File: config.mk
export PLATFORM = asap7
export DESIGN_NAME = mult_scheduler
export DESIGN_NICKNAME = d
export VERILOG_FILES = /design/src/rtl/dds_pkg.sv /design/src/rtl/mult_scheduler_rr_arbiter.sv /design/src/rtl/mult_scheduler.sv
export SDC_FILE = /design/constraint.sdc
export NUM_CORES = 1
export LEC_CHECK = 0
export CAP_MARGIN = 20
export CORE_MARGIN = 0.5
export CORE_UTILIZATION = 60
export CORNER = BC
export CTS_CLUSTER_DIAMETER = 10
export DETAILED_ROUTE_END_ITERATION = 10
export DONT_BUFFER_PORTS = 1
export GPL_TIMING_DRIVEN = 0
export PLACE_DENSITY = 0.74
export REMOVE_ABC_BUFFERS = 1
export SKIP_LAST_GASP = 1
export SLEW_MARGIN = 20
export SYNTH_ARGS = -nofsm -noshare
export SYNTH_HDL_FRONTEND = slang
export SYNTH_SLANG_ARGS = --single-unit
File: constraint.sdc
# times in ps, capacitances in fF
create_clock -name clk -period 253 [get_ports clk]
set_input_delay 37.95 -clock clk [delete_from_list [all_inputs] [get_ports clk]]
set_output_delay 37.95 -clock clk [all_outputs]
set_load 1 [all_outputs]
File: src/rtl/dds_pkg.sv
// Shared definitions for the DDS voice-engine slice.
//   state_t   : scheduler FSM encoding (2 bits)
//   M_DEFAULT : default operand width for the sample-by-gain multiply
package dds_pkg;

  localparam int M_DEFAULT = 12;

  typedef enum logic [1:0] {
    S_IDLE  = 2'd0,
    S_ISSUE = 2'd1,
    S_WAIT  = 2'd2,
    S_RESP  = 2'd3
  } state_t;

endpackage

File: src/rtl/mult_scheduler_rr_arbiter.sv
// Round-robin arbiter, purely combinational.
//   req   : request vector, one bit per requester
//   last  : index granted most recently; scanning starts just after it
//   grant : one-hot grant (all zero when no request)
//   idx   : encoded index of the granted requester (0 when no request)
module rr_arbiter #(
  parameter int N_REQ = 4,
  localparam int IDW = $clog2(N_REQ)
) (
  input  logic [N_REQ-1:0] req,
  input  logic [IDW-1:0]   last,
  output logic [N_REQ-1:0] grant,
  output logic [IDW-1:0]   idx
);

  logic           found;
  logic [IDW-1:0] cand;

  // NOTE: every variable written here gets a default first, so no path
  // leaves a value unassigned and no latch is inferred.
  always_comb begin
    grant = '0;
    idx   = '0;
    found = 1'b0;
    cand  = '0;
    // last itself is visited last, so the previous winner has lowest priority.
    for (int k = 1; k <= N_REQ; k++) begin
      cand = IDW'((int'(last) + k) % N_REQ);
      if (!found && req[cand]) begin
        found       = 1'b1;
        grant[cand] = 1'b1;
        idx         = cand;
      end
    end
  end

endmodule

File: src/rtl/mult_scheduler.sv
// Shares one start/done sequential multiplier between N_REQ requesters.
//   clk, rst_n          : clock, asynchronous active-low reset
//   req_valid/req_ready : per-requester handshake; ready is a one-hot accept pulse
//   req_a, req_b        : packed operands, requester i at [i*M +: M]
//   rsp_valid/rsp_ready : response handshake
//   rsp_id, rsp_data    : requester index and product (0 on error)
//   rsp_err             : multiplier did not answer within TIMEOUT cycles
//   mul_start           : one-cycle start pulse to the external multiplier
//   mul_a, mul_b        : operands, held from accept until the next accept
//   mul_done, mul_p     : completion pulse and product from the multiplier
module mult_scheduler
  import dds_pkg::*;
#(
  parameter int N_REQ   = 4,
  parameter int M       = M_DEFAULT,
  parameter int TIMEOUT = 31,
  localparam int IDW    = $clog2(N_REQ)
) (
  input  logic               clk,
  input  logic               rst_n,
  input  logic [N_REQ-1:0]   req_valid,
  input  logic [N_REQ*M-1:0] req_a,
  input  logic [N_REQ*M-1:0] req_b,
  output logic [N_REQ-1:0]   req_ready,
  output logic               rsp_valid,
  input  logic               rsp_ready,
  output logic [IDW-1:0]     rsp_id,
  output logic [2*M-1:0]     rsp_data,
  output logic               rsp_err,
  output logic               mul_start,
  output logic [M-1:0]       mul_a,
  output logic [M-1:0]       mul_b,
  input  logic               mul_done,
  input  logic [2*M-1:0]     mul_p
);

  localparam int CW = $clog2(TIMEOUT + 1);

  state_t           state, state_nx;
  logic [IDW-1:0]   last_grant;
  logic [CW-1:0]    wait_cnt;
  logic [N_REQ-1:0] grant;
  logic [IDW-1:0]   grant_idx;
  logic             any_req;
  logic             timeout_hit;

  rr_arbiter #(.N_REQ(N_REQ)) u_arb (
    .req   (req_valid),
    .last  (last_grant),
    .grant (grant),
    .idx   (grant_idx)
  );

  assign any_req     = |req_valid;
  // The counter reaches TIMEOUT on this edge, i.e. TIMEOUT full WAIT cycles.
  assign timeout_hit = (wait_cnt == CW'(TIMEOUT - 1));

  // Gated by rst_n so every output reads 0 while reset is held, even with
  // requests pending.
  assign req_ready = (state == S_IDLE && rst_n) ? grant : '0;
  assign mul_start = (state == S_ISSUE);
  assign rsp_valid = (state == S_RESP);

  // NOTE: sequential state uses non-blocking assignments so every register
  // samples pre-edge values, independent of statement order.
  always_ff @(posedge clk or negedge rst_n) begin
    if (!rst_n) state <= S_IDLE;
    else        state <= state_nx;
  end

  always_comb begin
    state_nx = state;
    unique case (state)
      S_IDLE:  if (any_req) state_nx = S_ISSUE;
      S_ISSUE: state_nx = S_WAIT;
      S_WAIT:  if (mul_done || timeout_hit) state_nx = S_RESP;
      S_RESP:  if (rsp_ready) state_nx = S_IDLE;
      default: state_nx = S_IDLE;
    endcase
  end

  always_ff @(posedge clk or negedge rst_n) begin
    if (!rst_n) begin
      last_grant <= IDW'(N_REQ - 1);
      wait_cnt   <= '0;
      mul_a      <= '0;
      mul_b      <= '0;
      rsp_id     <= '0;
      rsp_data   <= '0;
      rsp_err    <= 1'b0;
    end else begin
      unique case (state)
        S_IDLE: begin
          if (any_req) begin
            mul_a  <= req_a[grant_idx*M +: M];
            mul_b  <= req_b[grant_idx*M +: M];
            rsp_id <= grant_idx;
          end
        end
        S_ISSUE: wait_cnt <= '0;
        S_WAIT: begin
          wait_cnt <= wait_cnt + 1'b1;
          // done is tested first so it wins over a simultaneous timeout.
          if (mul_done) begin
            rsp_data <= mul_p;
            rsp_err  <= 1'b0;
          end else if (timeout_hit) begin
            rsp_data <= '0;
            rsp_err  <= 1'b1;
          end
        end
        S_RESP: if (rsp_ready) last_grant <= rsp_id;
        default: ;
      endcase
    end
  end

endmodule

### Word level (Yosys, flattened, before mapping)

Index checks and enable logic that the tools add are counted.

* add/subtract/negate cells: 5
* multipliers: 1
* magnitude comparators: 8
* equality and inequality tests: 7
* shift operators: 2
* mux-type cells: 37
* bitwise operators: 3
* reductions and logical operators: 20

Operators by type and width (number)
* 48-bit by 7-bit indexed part select with 12-bit output: 2
* 24-bit 2-to-1 mux: 2
* 4-bit 2-to-1 mux: 5
* 2-bit 2-to-1 mux: 7
* 1-bit 2-to-1 mux: 13
* 2-bit by 3-bit < comparator with 1-bit output (second input constant): 4
* 4-bit OR: 3
* 5-bit one-hot mux with 2 select lines: 1
* 1-bit binary-select mux with 2-bit select: 4
* 1-bit demux with 2-bit select: 4
* 2-bit by 1-bit greater-or-equal comparator with 1-bit output (second input constant): 4
* 1-bit logical AND: 8
* 2-bit one-hot mux with 4 select lines: 1
* 2-bit AND reduction: 3
* 5-bit by 1-bit adder with 5-bit output (second input constant): 1
* 5-bit == test (second input constant): 1
* 2-bit by 1-bit adder with 2-bit output (second input constant): 2
* 2-bit adder (second input constant): 2
* 2-bit == test (second input constant): 2
* 2-bit by 2-bit multiplier with 4-bit output (second input constant): 1
* 2-bit != test (second input constant): 2
* 2-bit nonzero test: 2
* 4-bit OR reduction: 1
* 1-bit zero test: 3
* other kinds (5): 5

* register bits after elaboration: 60
* bits of input ports: 128
* output and inout bits: 57
* word-level logic and storage cells: 91

### Logic depth before layout (Yosys ltp)

Gate-level depths: netlist of the first run.

* depth after elaboration: 15
* gate-level depth with buffers: 8
* depth with buffers taken out: 5

### Modules after synthesis

A second synthesis of the first run with hierarchy kept.

* cells, all modules: 469
* area total of the unflattened synthesis: 58.539 um2

Modules (own cells, without submodules)
* mult_scheduler: times used 1, cells each 438, area an instance 55.433 um2, sequential area each 22.745 um2
* rr_arbiter: times used 1, cells each 31, area an instance 3.106 um2, sequential area each 0.000 um2

### Worst setup path after synthesis of the first run

Ideal clock, no wire load.

* path type: reg2reg
* start: register last_grant[0]
* end: register mul_b[3]
* setup time: 14.8 ps
* data arrival time: 181.4 ps
* data required time: 238.2 ps
* setup slack: 56.8 ps
* cell stages (with the launch flop): 9
* path buffers: 3
* period minus slack after synthesis: 196.2 ps
* cells stage by stage: DFFASRHQNx1 BUFx6f NAND2x2 OA211x2 OAI21x1 BUFx3 BUFx4f AO221x1 OA211x2

* cells in the longest elaborated chain, start to end: 15
* elaborated cells on any way between the ends: 27
* classes of those cells: add/sub: 4; mul: 1; shift: 1; mux: 15; reduce/logical: 6

Ends and longest elaborated chain
* start, declared: line mult_scheduler.sv:40 `logic [IDW-1:0] last_grant;`
* start signal, assigned: line mult_scheduler.sv:84 `last_grant <= IDW'(N_REQ - 1);`
* start signal, assigned: line mult_scheduler.sv:112 `S_RESP: if (rsp_ready) last_grant <= rsp_id;`
* 2-bit by 1-bit adder with 2-bit output: line mult_scheduler_rr_arbiter.sv:28 `cand = IDW'((int'(last) + k) % N_REQ);`
* 1-bit binary-select mux with 2-bit select: line mult_scheduler_rr_arbiter.sv:29 `if (!found && req[cand]) begin`
* 1-bit 2-to-1 mux (implied by the code): line mult_scheduler_rr_arbiter.sv:29
* 1-bit 2-to-1 mux: line mult_scheduler_rr_arbiter.sv:29
* 1-bit zero test: line mult_scheduler_rr_arbiter.sv:29
* 1-bit logical AND: line mult_scheduler_rr_arbiter.sv:29
* 1-bit 2-to-1 mux: line mult_scheduler_rr_arbiter.sv:29
* 1-bit zero test: line mult_scheduler_rr_arbiter.sv:29
* 1-bit logical AND: line mult_scheduler_rr_arbiter.sv:29
* 1-bit 2-to-1 mux: line mult_scheduler_rr_arbiter.sv:29
* 1-bit zero test: line mult_scheduler_rr_arbiter.sv:29
* 1-bit logical AND: line mult_scheduler_rr_arbiter.sv:29
* 2-bit 2-to-1 mux (*): line mult_scheduler_rr_arbiter.sv:29
* 2-bit by 2-bit multiplier with 4-bit output (*): line mult_scheduler.sv:96 `mul_b <= req_b[grant_idx*M +: M];`
* 48-bit by 7-bit indexed part select with 12-bit output (*): line mult_scheduler.sv:96
* end signal, assigned: line mult_scheduler.sv:96
* end, declared: line mult_scheduler.sv:32 `output logic [M-1:0] mul_b,`

Every way passes the cells marked *; elsewhere a longest branch is shown, timed or not. The select of a mux whose other input is x is not followed.
A chain may end at the register's enable or synchronous reset.

### Worst setup path after layout of the first run

* start: register last_grant[0]
* end: register mul_a[7]

* cells in the longest elaborated chain, start to end: 15
* elaborated cells on any way between the ends: 27
* classes of those cells: add/sub: 4; mul: 1; shift: 1; mux: 15; reduce/logical: 6

Ends and longest elaborated chain
* 2-bit by 1-bit adder with 2-bit output: line mult_scheduler_rr_arbiter.sv:28
* 1-bit binary-select mux with 2-bit select: line mult_scheduler_rr_arbiter.sv:29
* 1-bit 2-to-1 mux (implied by the code): line mult_scheduler_rr_arbiter.sv:29
* 1-bit 2-to-1 mux: line mult_scheduler_rr_arbiter.sv:29
* 1-bit zero test: line mult_scheduler_rr_arbiter.sv:29
* 1-bit logical AND: line mult_scheduler_rr_arbiter.sv:29
* 1-bit 2-to-1 mux: line mult_scheduler_rr_arbiter.sv:29
* 1-bit zero test: line mult_scheduler_rr_arbiter.sv:29
* 1-bit logical AND: line mult_scheduler_rr_arbiter.sv:29
* 1-bit 2-to-1 mux: line mult_scheduler_rr_arbiter.sv:29
* 1-bit zero test: line mult_scheduler_rr_arbiter.sv:29
* 1-bit logical AND: line mult_scheduler_rr_arbiter.sv:29
* 2-bit 2-to-1 mux (*): line mult_scheduler_rr_arbiter.sv:29
* 2-bit by 2-bit multiplier with 4-bit output (*): line mult_scheduler.sv:95 `mul_a <= req_a[grant_idx*M +: M];`
* 48-bit by 7-bit indexed part select with 12-bit output (*): line mult_scheduler.sv:95
* end signal, assigned: line mult_scheduler.sv:95
* end, declared: line mult_scheduler.sv:31 `output logic [M-1:0] mul_a,`

Marks and branches as above.

==> out/qor.csv, run 1 <==
metric;value;unit
io_buffers;0;
hold_path.class;in2reg;
power_density;30200;nW/µm²
fmax;4120;MHz
synthesis.area;53.5;µm²
die_x;10.4;µm
start_kind;register;
dpl-instance-area;54.1;µm²
slew_headroom;34.5;%
avgSynthCellArea;0.144;µm²
grt_max_degree;61;
design_area;58.1;µm²
dp_hpwl;731;µm
finish.net_count;566;
diodes;0;
numCtsBuffers;9;
synthSimpleGateAreaFrac;14.0;%
drt_iter0_markers;131;
internal_power;0.00110;W
via_count;3985;
ys_ff_latch;60;
htreeDepth;3;
cp_num_cells;4;
die_h;10.4;µm
path_max_fanout;25;
crit_chain;AOI221x1 > OAI21x1 > AO221x1 > OA211x2;
synth_fa_ha_area_share;0;%
min_period_over_period;96.0;%
total_power;0.00176;W
rows;34;
period_needed;243;ps
antenna_left;0;
io_pins;185;
yosys_warnings;1;
remaining_drc_errors;0;
synth_comb_area_leader;compound AO/OA/AOI/OAI gates;
cts-root-buf;BUFx2;
drt-total-wl;1080;µm
p_leak;26.2;nW
crit_type;reg2reg;
final_common_cell;INVx1;
wl_per_cell;2.11;µm
max_stage_delay;70;ps
via_per_inst;7.80;
seq_area_frac_synth;42.5;%
grt_usage;11.9;%
initial_utilization;62.0;%
setup_slack;10.0;ps
grt-ovfl-total;0;
cp.required;285;ps
worstSetupEndpointType;register;
slew_violations;0;
power_switching_share;37.6;%
gp_congestion;0.579;
cp_top_family;compound AO/OA/AOI/OAI gates;
synth-xor-area-share;0.300;%
whs_path_depth;2;
drive_gt1_share;30.9;%
cap_violations;0;
placedCellCount;465;
final_cell_mix;64 x INVx1, 60 x DFFASRHQNx1, 60 x TIEHIx1;
pwr-share-seq;39.0;%
grt_pass1_wl;1680;µm
clk_pin_slew_worst_paths;24;ps
fp.coreArea;86.3;µm²
cp_num_buf_inv;0;
run_status;finished clean;
ir_drop;8.81;mV
synth_cell_types;33;
critPathSlowestCell;DFFASRHQNx1;
p_clk_share;15.7;%
clock_latency;45;ps
hold_viol;0;
final.setup_skew;3.36;ps
worstMarginPinSlew;210;ps
reg2reg_depth;4;
grt_setup_unrepaired;false;
pre_cts_ws;-23.3;ps
stdcell_count;511;
syn_to_final_growth;8.72;%
synth_compound_area_share;30.2;%
cts_tree;built;
first_pass_iters;4;
syn_inst;371;
finalSetupViolCount;0;
arrival;275;ps
p_comb_share;45.3;%
cts_buffer_depth;2;
grt_pass1_vias;3664;
cts_sinks;60;
netSwitchingPower;0.000660;W
dieArea;109;µm²
## metal layers
layer	track usage, %	up-vias	routed length (µm)	share of wire [%]
M7	0	-	0	0
M6	0	0	0	0
M3	22.4	445	492	46
M4	7.21	95	189	18
M5	4.46	0	70	6.5
M2	25.3	2024	327	30
M1	-	1421	-	-
## flip-flops by register name (all words and copies together) (netlist names)
register / flops
state: 2
rsp_id: 2
mul_a: 12
last_grant: 2
wait_cnt: 5
rsp_data: 24
rsp_err: 1
mul_b: 12
## cell families (layout without fill, tap and decap cells)
group,after synthesis,after routing
AOI/OAI and AO/OA,129,130
other,1,60
xor gates and xnor gates,1,1
DFF,60,60
and+or+nand+nor,82,82
buffers and inverters,98,110
## final timing paths
check	startpoint	endpoint	slack [ps]
hold / removal	rsp_ready	state[1]	2
hold reg to reg	wait_cnt[4]	wait_cnt[4]	47
max in group asynchronous	rst_n	last_grant[0]	154
setup / recovery	last_grant[0]	mul_a[7]	10
setup reg to reg	last_grant[0]	mul_a[7]	10
min in group asynchronous	rst_n	mul_a[0]	23
## Yosys cell counts (all sizes together)
cell | number | area share, %
AO32 | 25 | 5.5
OR3 | 3 | 0.52
AND4 | 1 | 0.19
AOI221 | 1 | 0.38
OR2 | 3 | 0.82
AND5 | 1 | 0.22
AND2 | 50 | 8.2
NAND2 | 10 | 1.7
OAI21 | 3 | 0.65
AO21 | 13 | 2.2
OA211 | 27 | 5.9
TIEHI | 1 | 0.082
AO221 | 48 | 13
DFFASRHQN | 60 | 43
OR4 | 1 | 0.19
BUF | 34 | 7.6
OA222 | 1 | 0.33
OR5 | 1 | 0.22
AND3 | 7 | 1.1
OA21 | 5 | 0.95
AOI21 | 5 | 1.1
INV | 64 | 5.2
NOR2 | 5 | 0.82
AO22 | 1 | 0.25
XNOR2 | 1 | 0.30
## area by class of cell
cell class              count  area [µm²]
inverters                  64        2.80
multi-input cells         213        24.0
fillers                   450        28.1
clock buffers              12        1.36
tie cells                  60        2.62
repair buffers             30        2.29
well taps                  68        1.98
clock inverters             4       0.335
flip-flops and latches     60        22.7
## power groups by stage
stage / logic [W] / registers [W] / clock network [W]
floorplan: 0.000661 / 0.000698 / 0
global placement: 0.000734 / 0.000707 / 0
detailed placement: 0.000746 / 0.000709 / 0
CTS: 0.000773 / 0.000698 / 0.000279
global route: 0.000833 / 0.000695 / 0.000291
finish: 0.000795 / 0.000685 / 0.000275
## metrics by stage
step | TNS (ps) | utilization [%] | hold slack [ps]
after floorplan | 0 | - | 12.2
after global placement | -1025 | 62.6 | 21.8
after detailed placement | -535 | 62.8 | 21.6
after CTS | 0 | 67.2 | 1.12
after global routing | 0 | 67.4 | 0.00343
final | 0 | 67.4 | 1.87
## timing repair
item	CTS	global route
gates cloned	1	0
hold buffers	27	0
endpoints found under the setup margin	24	45
resized for setup	1	0
hold endpoints to repair	86	0
pin swaps	1	0
setup buffers	0	2
No activity file was read; power rests on OpenSTA's default activity.
==> run 2, diff against run 1 <==
--- a/config.mk
+++ b/config.mk
@@ -15,6 +15,7 @@
 export GPL_TIMING_DRIVEN = 0
 export PLACE_DENSITY = 0.74
 export REMOVE_ABC_BUFFERS = 1
+export SETUP_SLACK_MARGIN = 40.0
 export SKIP_LAST_GASP = 1
 export SLEW_MARGIN = 20
 export SYNTH_ARGS = -nofsm -noshare
==> out/qor.csv, run 2 (synthesized netlist as in run 1, its figures left out) <==
metric;value;unit;change
final.setup_skew;3.77;ps;was 3.36 ps
holdWs;3.77;ps;was 1.87 ps
remaining_drc_errors;0;;unchanged
rows;34;;unchanged
grt-ovfl-total;0;;unchanged
critPathSlowestCell;DFFASRHQNx1;;unchanged
path_max_fanout;7;;was 25
wl_per_cell;2.22;µm;was 2.11 µm
via_per_inst;7.73;;was 7.80
grt_pass1_wl;1800;µm;was 1680 µm
final_cell_mix;64 x INVx1, 60 x DFFASRHQNx1, 60 x TIEHIx1;;unchanged
dieArea;109;µm²;unchanged
crit_chain;BUFx3 > AND3x4 > OA21x2 > AND3x1;;was AOI221x1 > OAI21x1 > AO221x1 > OA211x2
design_area;61.0;µm²;was 58.1 µm²
initial_utilization;62.0;%;unchanged
finish.net_count;591;;was 566
drive_gt1_share;34.2;%;was 30.9%
cts_tree;built;;unchanged
first_pass_iters;4;;unchanged
internal_power;0.00118;W;was 0.00110 W
worstMarginPinSlew;206;ps;was 210 ps
io_pins;185;;unchanged
largest_reg_flops;24;;unchanged
diodes;0;;unchanged
period_needed;210;ps;was 243 ps
regMostFlops;rsp_data;;unchanged
multiInputGateArea;24.8;µm²;was 24.0 µm²
clock_latency;45;ps;about the same
p_comb_share;49.4;%;was 45.3%
grt_pass1_vias;3799;;was 3664
grt_setup_unrepaired;true;;was false
gp_congestion;0.579;;unchanged
fp.coreArea;86.3;µm²;unchanged
via_count;4142;;was 3985
slew_violations;0;;unchanged
stdcell_count;536;;was 511
p_clk_share;14.7;%;was 15.7%
dp_hpwl;731;µm;unchanged
cp_num_buf_inv;1;;was 0
fmax;4760;MHz;was 4120 MHz
htreeDepth;3;;unchanged
drt-total-wl;1190;µm;was 1080 µm
cts_sinks;60;;unchanged
min_period_over_period;83.0;%;was 96.0%
power_density;31000;nW/µm²;was 30200 nW/µm²
cp.required;215;ps;was 285 ps
die_h;10.4;µm;unchanged
numCtsBuffers;9;;unchanged
syn_to_final_growth;14.0;%;was 8.72%
io_buffers;0;;unchanged
antenna_left;0;;unchanged
cap_violations;0;;unchanged
final_common_cell;INVx1;;unchanged
nFillCells;452;;was 450
crit_type;reg2out;;was reg2reg
placedCellCount;465;;unchanged
die_x;10.4;µm;unchanged
arrival;172;ps;was 275 ps
cp_top_family;flip-flops;;was compound AO/OA/AOI/OAI gates
hold_viol;0;;unchanged
power_switching_share;37.4;%;was 37.6%
grt_max_degree;61;;unchanged
netSwitchingPower;0.000707;W;was 0.000660 W
finalSetupViolCount;0;;unchanged
start_kind;register;;unchanged
worstSetupEndpointType;primary output;;was register
cts-root-buf;BUFx2;;unchanged
post-route-util;70.7;%;was 67.4%
run_status;finished clean;;unchanged
p_leak;28.8;nW;was 26.2 nW
pwr-share-seq;35.9;%;was 39.0%
regArea;22.7;µm²;unchanged
slew_headroom;35.6;%;was 34.5%
ir_drop;9.41;mV;was 8.81 mV
clk_pin_slew_worst_paths;26;ps;was 24 ps
grt_usage;12.9;%;was 11.9%
reg.largest.list;rsp_data: 24 flops, mul_a: 12 flops, mul_b: 12 flops;;unchanged
drt_iter0_markers;149;;was 131
cts_buffer_depth;2;;unchanged
dpl-instance-area;54.1;µm²;unchanged
max_stage_delay;46;ps;was 70 ps
hold_path.class;in2reg;;unchanged
## run 2: cell types whose count changed in the layout (fill, tap and decap cells not counted)
cell / delta
AND3x1: -1
BUFx3: +14
NAND2x2: +1
OAI21x1: +3
BUFx6f: +5
OR2x6: +1
BUFx2: +1
AND3x4: +1
## run 2: worst paths after layout
kind,from,to,slack [ps],cells after the start
setup reg to reg,last_grant[0],mul_b[7],44,5
hold reg to reg,wait_cnt[4],wait_cnt[4],47,1
max in group asynchronous,rst_n,last_grant[0],154,1
setup / recovery,state[0],req_ready[2],43,4
hold / removal,mul_p[15],rsp_data[15],4,2
min in group asynchronous,rst_n,mul_a[0],24,1
## run 2: worst register-to-register path: cells and delay by family, from the launching register on
kind	cells	stage delay, ps
AOI/OAI and AO/OA	4	117
DFF	1	60
and+or+nand+nor	1	30
## run 2: repair_timing
action                                  4_1_cts  5_1_grt
hold buffers                                 27        1
gates cloned                                  5        1
hold endpoints to repair                     86        1
endpoints found under the setup margin       53       52
resized for setup                             3        3
pin swaps                                     4       10
setup buffers                                12        9
## run 2: power groups by stage
stage / clock network, W / logic [W] / registers [W]
2_1_floorplan: 0 / 0.000661 / 0.000698
3_3_place_gp: 0 / 0.000734 / 0.000707
3_5_place_dp: 0 / 0.000746 / 0.000709
4_1_cts: 0.000279 / 0.000869 / 0.000677
5_1_grt: 0.000292 / 0.000973 / 0.000687
6_report: 0.000278 / 0.000933 / 0.000678
## run 2: area by class of cell
cell class	count	share of cell area, %
clock buffers	12	2.22
repair buffers	50	7.08
tie cells	60	4.31
multi-input cells	218	40.7
clock inverters	4	0.550
well taps	68	3.25
flip-flops and latches	60	37.3
inverters	64	4.59
## run 2: routing by layer
layer  GRT usage, %  wire length (µm)  up-vias  share of wire, %
M3             25.6               570      466                48
M5             4.54                71        0               6.0
M1                -                 -     1479                 -
M6                0                 0        0                 0
M2             26.7               343     2094                29
M4             7.07               205      103                17
M7                0                 0        -                 0
## run 2: metrics by stage
step | setup TNS, ps | power [W] | setup WS, ps
floorplan | 0 | 0.00136 | 0.334
global placement | -1025 | 0.00144 | -43.3
detailed placement | -535 | 0.00145 | -23.3
CTS | 0 | 0.00183 | 40.6
global route | 0 | 0.00195 | 36.7
finish | 0 | 0.00189 | 43.0
==> run 3, diff against run 2 <==
--- a/config.mk
+++ b/config.mk
@@ -5,15 +5,16 @@
 export SDC_FILE = /design/constraint.sdc
 export NUM_CORES = 1
 export LEC_CHECK = 0
+export ABC_AREA = 1
 export CAP_MARGIN = 20
 export CORE_MARGIN = 0.5
-export CORE_UTILIZATION = 60
+export CORE_UTILIZATION = 58
 export CORNER = BC
 export CTS_CLUSTER_DIAMETER = 10
 export DETAILED_ROUTE_END_ITERATION = 10
 export DONT_BUFFER_PORTS = 1
 export GPL_TIMING_DRIVEN = 0
-export PLACE_DENSITY = 0.74
+export PLACE_DENSITY = 0.75
 export REMOVE_ABC_BUFFERS = 1
 export SETUP_SLACK_MARGIN = 40.0
 export SKIP_LAST_GASP = 1
==> constraint.sdc (replaced) <==
# times in ps, capacitances in fF
create_clock -name clk -period 170 [get_ports clk]
set_input_delay 25.5 -clock clk [delete_from_list [all_inputs] [get_ports clk]]
set_output_delay 25.5 -clock clk [all_outputs]
set_load 1 [all_outputs]
==> out/qor.csv, run 3 <==
metric;value;unit;change
run_status;finished with violations;;was finished clean
violations;negative setup slack;;
hold_path.class;in2reg;;unchanged
synth-main-ff-cell;DFFASRHQNx1;;unchanged
diodes;0;;unchanged
grt_usage;17.2;%;was 12.9%
yosys_warnings;1;;unchanged
synth_most_common_cell;INVx1;;unchanged
dieArea;137;µm²;was 109 µm²
via_count;6271;;was 4142
pre_cts_ws;-297;ps;was -23.3 ps
final_common_cell;INVx1;;unchanged
rows;39;;was 34
slew_headroom;36.1;%;was 35.6%
largest_reg_flops;24;;unchanged
grt_max_degree;61;;unchanged
reg.largest.list;rsp_data: 24 flops, mul_a: 12 flops, mul_b: 12 flops;;unchanged
io_buffers;0;;unchanged
seq_area_frac_synth;34.1;%;was 42.5%
min_period_over_period;163;%;
via_per_inst;6.72;;was 7.73
remaining_drc_errors;0;;unchanged
numCtsBuffers;9;;unchanged
whs_path_depth;3;;was 2
ys_ff_latch;60;;unchanged
grt_setup_unrepaired;true;;unchanged
antenna_left;0;;unchanged
wl_per_cell;2.08;µm;was 2.22 µm
setup_slack;-108;ps;was 43.0 ps
yosysTopAreaCell;DFFASRHQNx1;;unchanged
fmax;3600;MHz;
synthesis.area;66.7;µm²;was 53.5 µm²
path_max_fanout;7;;unchanged
worstSetupEndpointType;register;;was primary output
finalSetupViolCount;30;;was 0
placedCellCount;695;;was 465
dp_hpwl;975;µm;was 731 µm
dpl-instance-area;70.4;µm²;was 54.1 µm²
drt_iter0_markers;75;;was 149
die_x;11.7;µm;was 10.4 µm
synthTopCellsByArea;DFFASRHQNx1 34%, AOI21x1 19%, INVx1 11%;;was DFFASRHQNx1 43%, AO221x1 13%, AND2x2 8.2%
final_cell_mix;155 x INVx1, 148 x BUFx2, 107 x AOI21x1;;was 64 x INVx1, 60 x DFFASRHQNx1, 60 x TIEHIx1
crit_chain;BUFx6f > XOR2x2 > BUFx6f > NAND2x1 > NAND2x1 > AOI21x1 > NAND2x2 > OAI21x1 > BUFx3 > BUFx6f > BUFx16f > AOI21x1 > AOI21x1 > AOI21x1;;was BUFx3 > AND3x4 > OA21x2 > AND3x1
crit_type;reg2reg;;was reg2out
hold_viol;0;;unchanged
cts_tree;built;;unchanged
cts_sinks;60;;unchanged
arrival;311;ps;was 172 ps
route.m4.wl;262;µm;was 205 µm
final.setup_skew;2.51;ps;was 3.77 ps
reg2reg_depth;14;;was 5
first_pass_iters;3;;was 4
syn_inst;582;;was 371
m2_length;565;µm;was 343 µm
drive_gt1_share;38.9;%;was 34.2%
avgSynthCellArea;0.115;µm²;was 0.144 µm²
nFillCells;389;;was 452
slew_violations;0;;unchanged
cts-root-buf;BUFx4;;was BUFx2
async_reset_ff_share;100;%;unchanged
grt_pass1_wl;2950;µm;was 1800 µm
initial_utilization;59.6;%;was 62.0%
grt_pass1_vias;6106;;was 3799
design_area;95.3;µm²;was 61.0 µm²
clock_latency;46;ps;was 45 ps
grt-ovfl-total;0;;unchanged
drt-total-wl;1940;µm;was 1190 µm
m3_wirelength;1020;µm;was 570 µm
syn_to_final_growth;42.8;%;was 14.0%
ys_top_cells_by_count;170 x INVx1, 107 x AOI21x1, 72 x NOR2x1;;was 64 x INVx1, 60 x DFFASRHQNx1, 50 x AND2x2
start_kind;register;;unchanged
critPathSlowestCell;DFFASRHQNx1;;unchanged
cts_buffer_depth;2;;unchanged
htreeDepth;3;;unchanged
fin_tns_setup;-3090;ps;was 0 ps
io_pins;185;;unchanged
period_needed;278;ps;
fp.coreArea;112;µm²;was 86.3 µm²
synth_cell_types;28;;was 33
regMostFlops;rsp_data;;unchanged
gp_congestion;0.575;;was 0.579
timing.critical_path.mode_cell;AOI21x1;;
stdcell_count;933;;was 536
max_stage_delay;50;ps;was 46 ps
finish.net_count;978;;was 591
clk_pin_slew_worst_paths;17;ps;was 26 ps
cap_violations;0;;unchanged
worstMarginPinSlew;204;ps;was 206 ps
cp.required;203;ps;was 215 ps
die_h;11.7;µm;was 10.4 µm
synth_top_area_share;34.1;%;was 42.5%
[run 3: repair_timing]
item	CTS	global route
setup buffers	54	7
hold endpoints to repair	112	0
gates resized for setup	114	31
pin swaps	50	32
endpoints found under the setup margin	68	86
cloned	14	0
hold buffers	147	0
[run 3: metrics by stage]
step / util (%) / hold slack, ps
final: 85.1 / 2.88
after global routing: 85.1 / 0.608
after CTS: 83.7 / 1.42
after detailed placement: 62.9 / 9.72
after global placement: 61.7 / 9.44
after floorplan: - / -0.292
[run 3: worst max-delay path, delay by kind of cell, from the launching register on]
family	cells	cell delay [ps]
AO/OA/AOI/OAI	5	60
XOR/XNOR	1	30
buffers and inverters	5	82
flip-flops	1	50
AND/OR/NAND/NOR	3	34
[run 3: worst paths after layout]
kind                       slack (ps)          start             to
setup / recovery                 -108  last_grant[0]       mul_a[0]
max in group asynchronous          83          rst_n  last_grant[0]
hold reg to reg                    49   rsp_data[14]   rsp_data[14]
setup reg to reg                 -108  last_grant[0]       mul_a[0]
hold / removal                      3      mul_p[15]   rsp_data[15]
min in group asynchronous          17          rst_n       state[1]
[run 3: area by class of cell]
class | count | area, µm² | share of cell area (%)
Tie cell | 60 | 2.62 | 2.75
Timing Repair Buffer | 218 | 19.8 | 20.8
Clock buffer | 10 | 1.15 | 1.21
Multi-Input combinational cell | 326 | 37.7 | 39.5
Tap cell | 78 | 2.27 | 2.39
Sequential cell | 60 | 22.7 | 23.9
Clock inverter | 6 | 0.539 | 0.566
Inverter | 172 | 8.02 | 8.41
Timing Repair inverter | 3 | 0.481 | 0.505
[run 3: metal layers]
layer | up-vias | global-route usage, % | share of wire, %
M7 | - | 0 | 0
M2 | 3266 | 34.8 | 29
M6 | 0 | 0 | 0
M5 | 0 | 5.90 | 4.9
M3 | 627 | 37.7 | 52
M4 | 120 | 5.30 | 13
M1 | 2258 | - | -
[run 3: cells by family (layout without fill, tap and decap cells)]
group | count (synthesis) | count (layout) | synth area share (%)
compound gates | 178 | 179 | 31.3
xor+xnor | 2 | 2 | 0.481
buf+inv | 201 | 409 | 15.1
flops | 60 | 60 | 34.1
other cells | 1 | 60 | 0.0655
simple gates | 140 | 145 | 18.9
Power of run 3 is left out: the tool's default activity adds up to more than one toggle a clock period on the data nets, which glitch-free logic cannot reach.
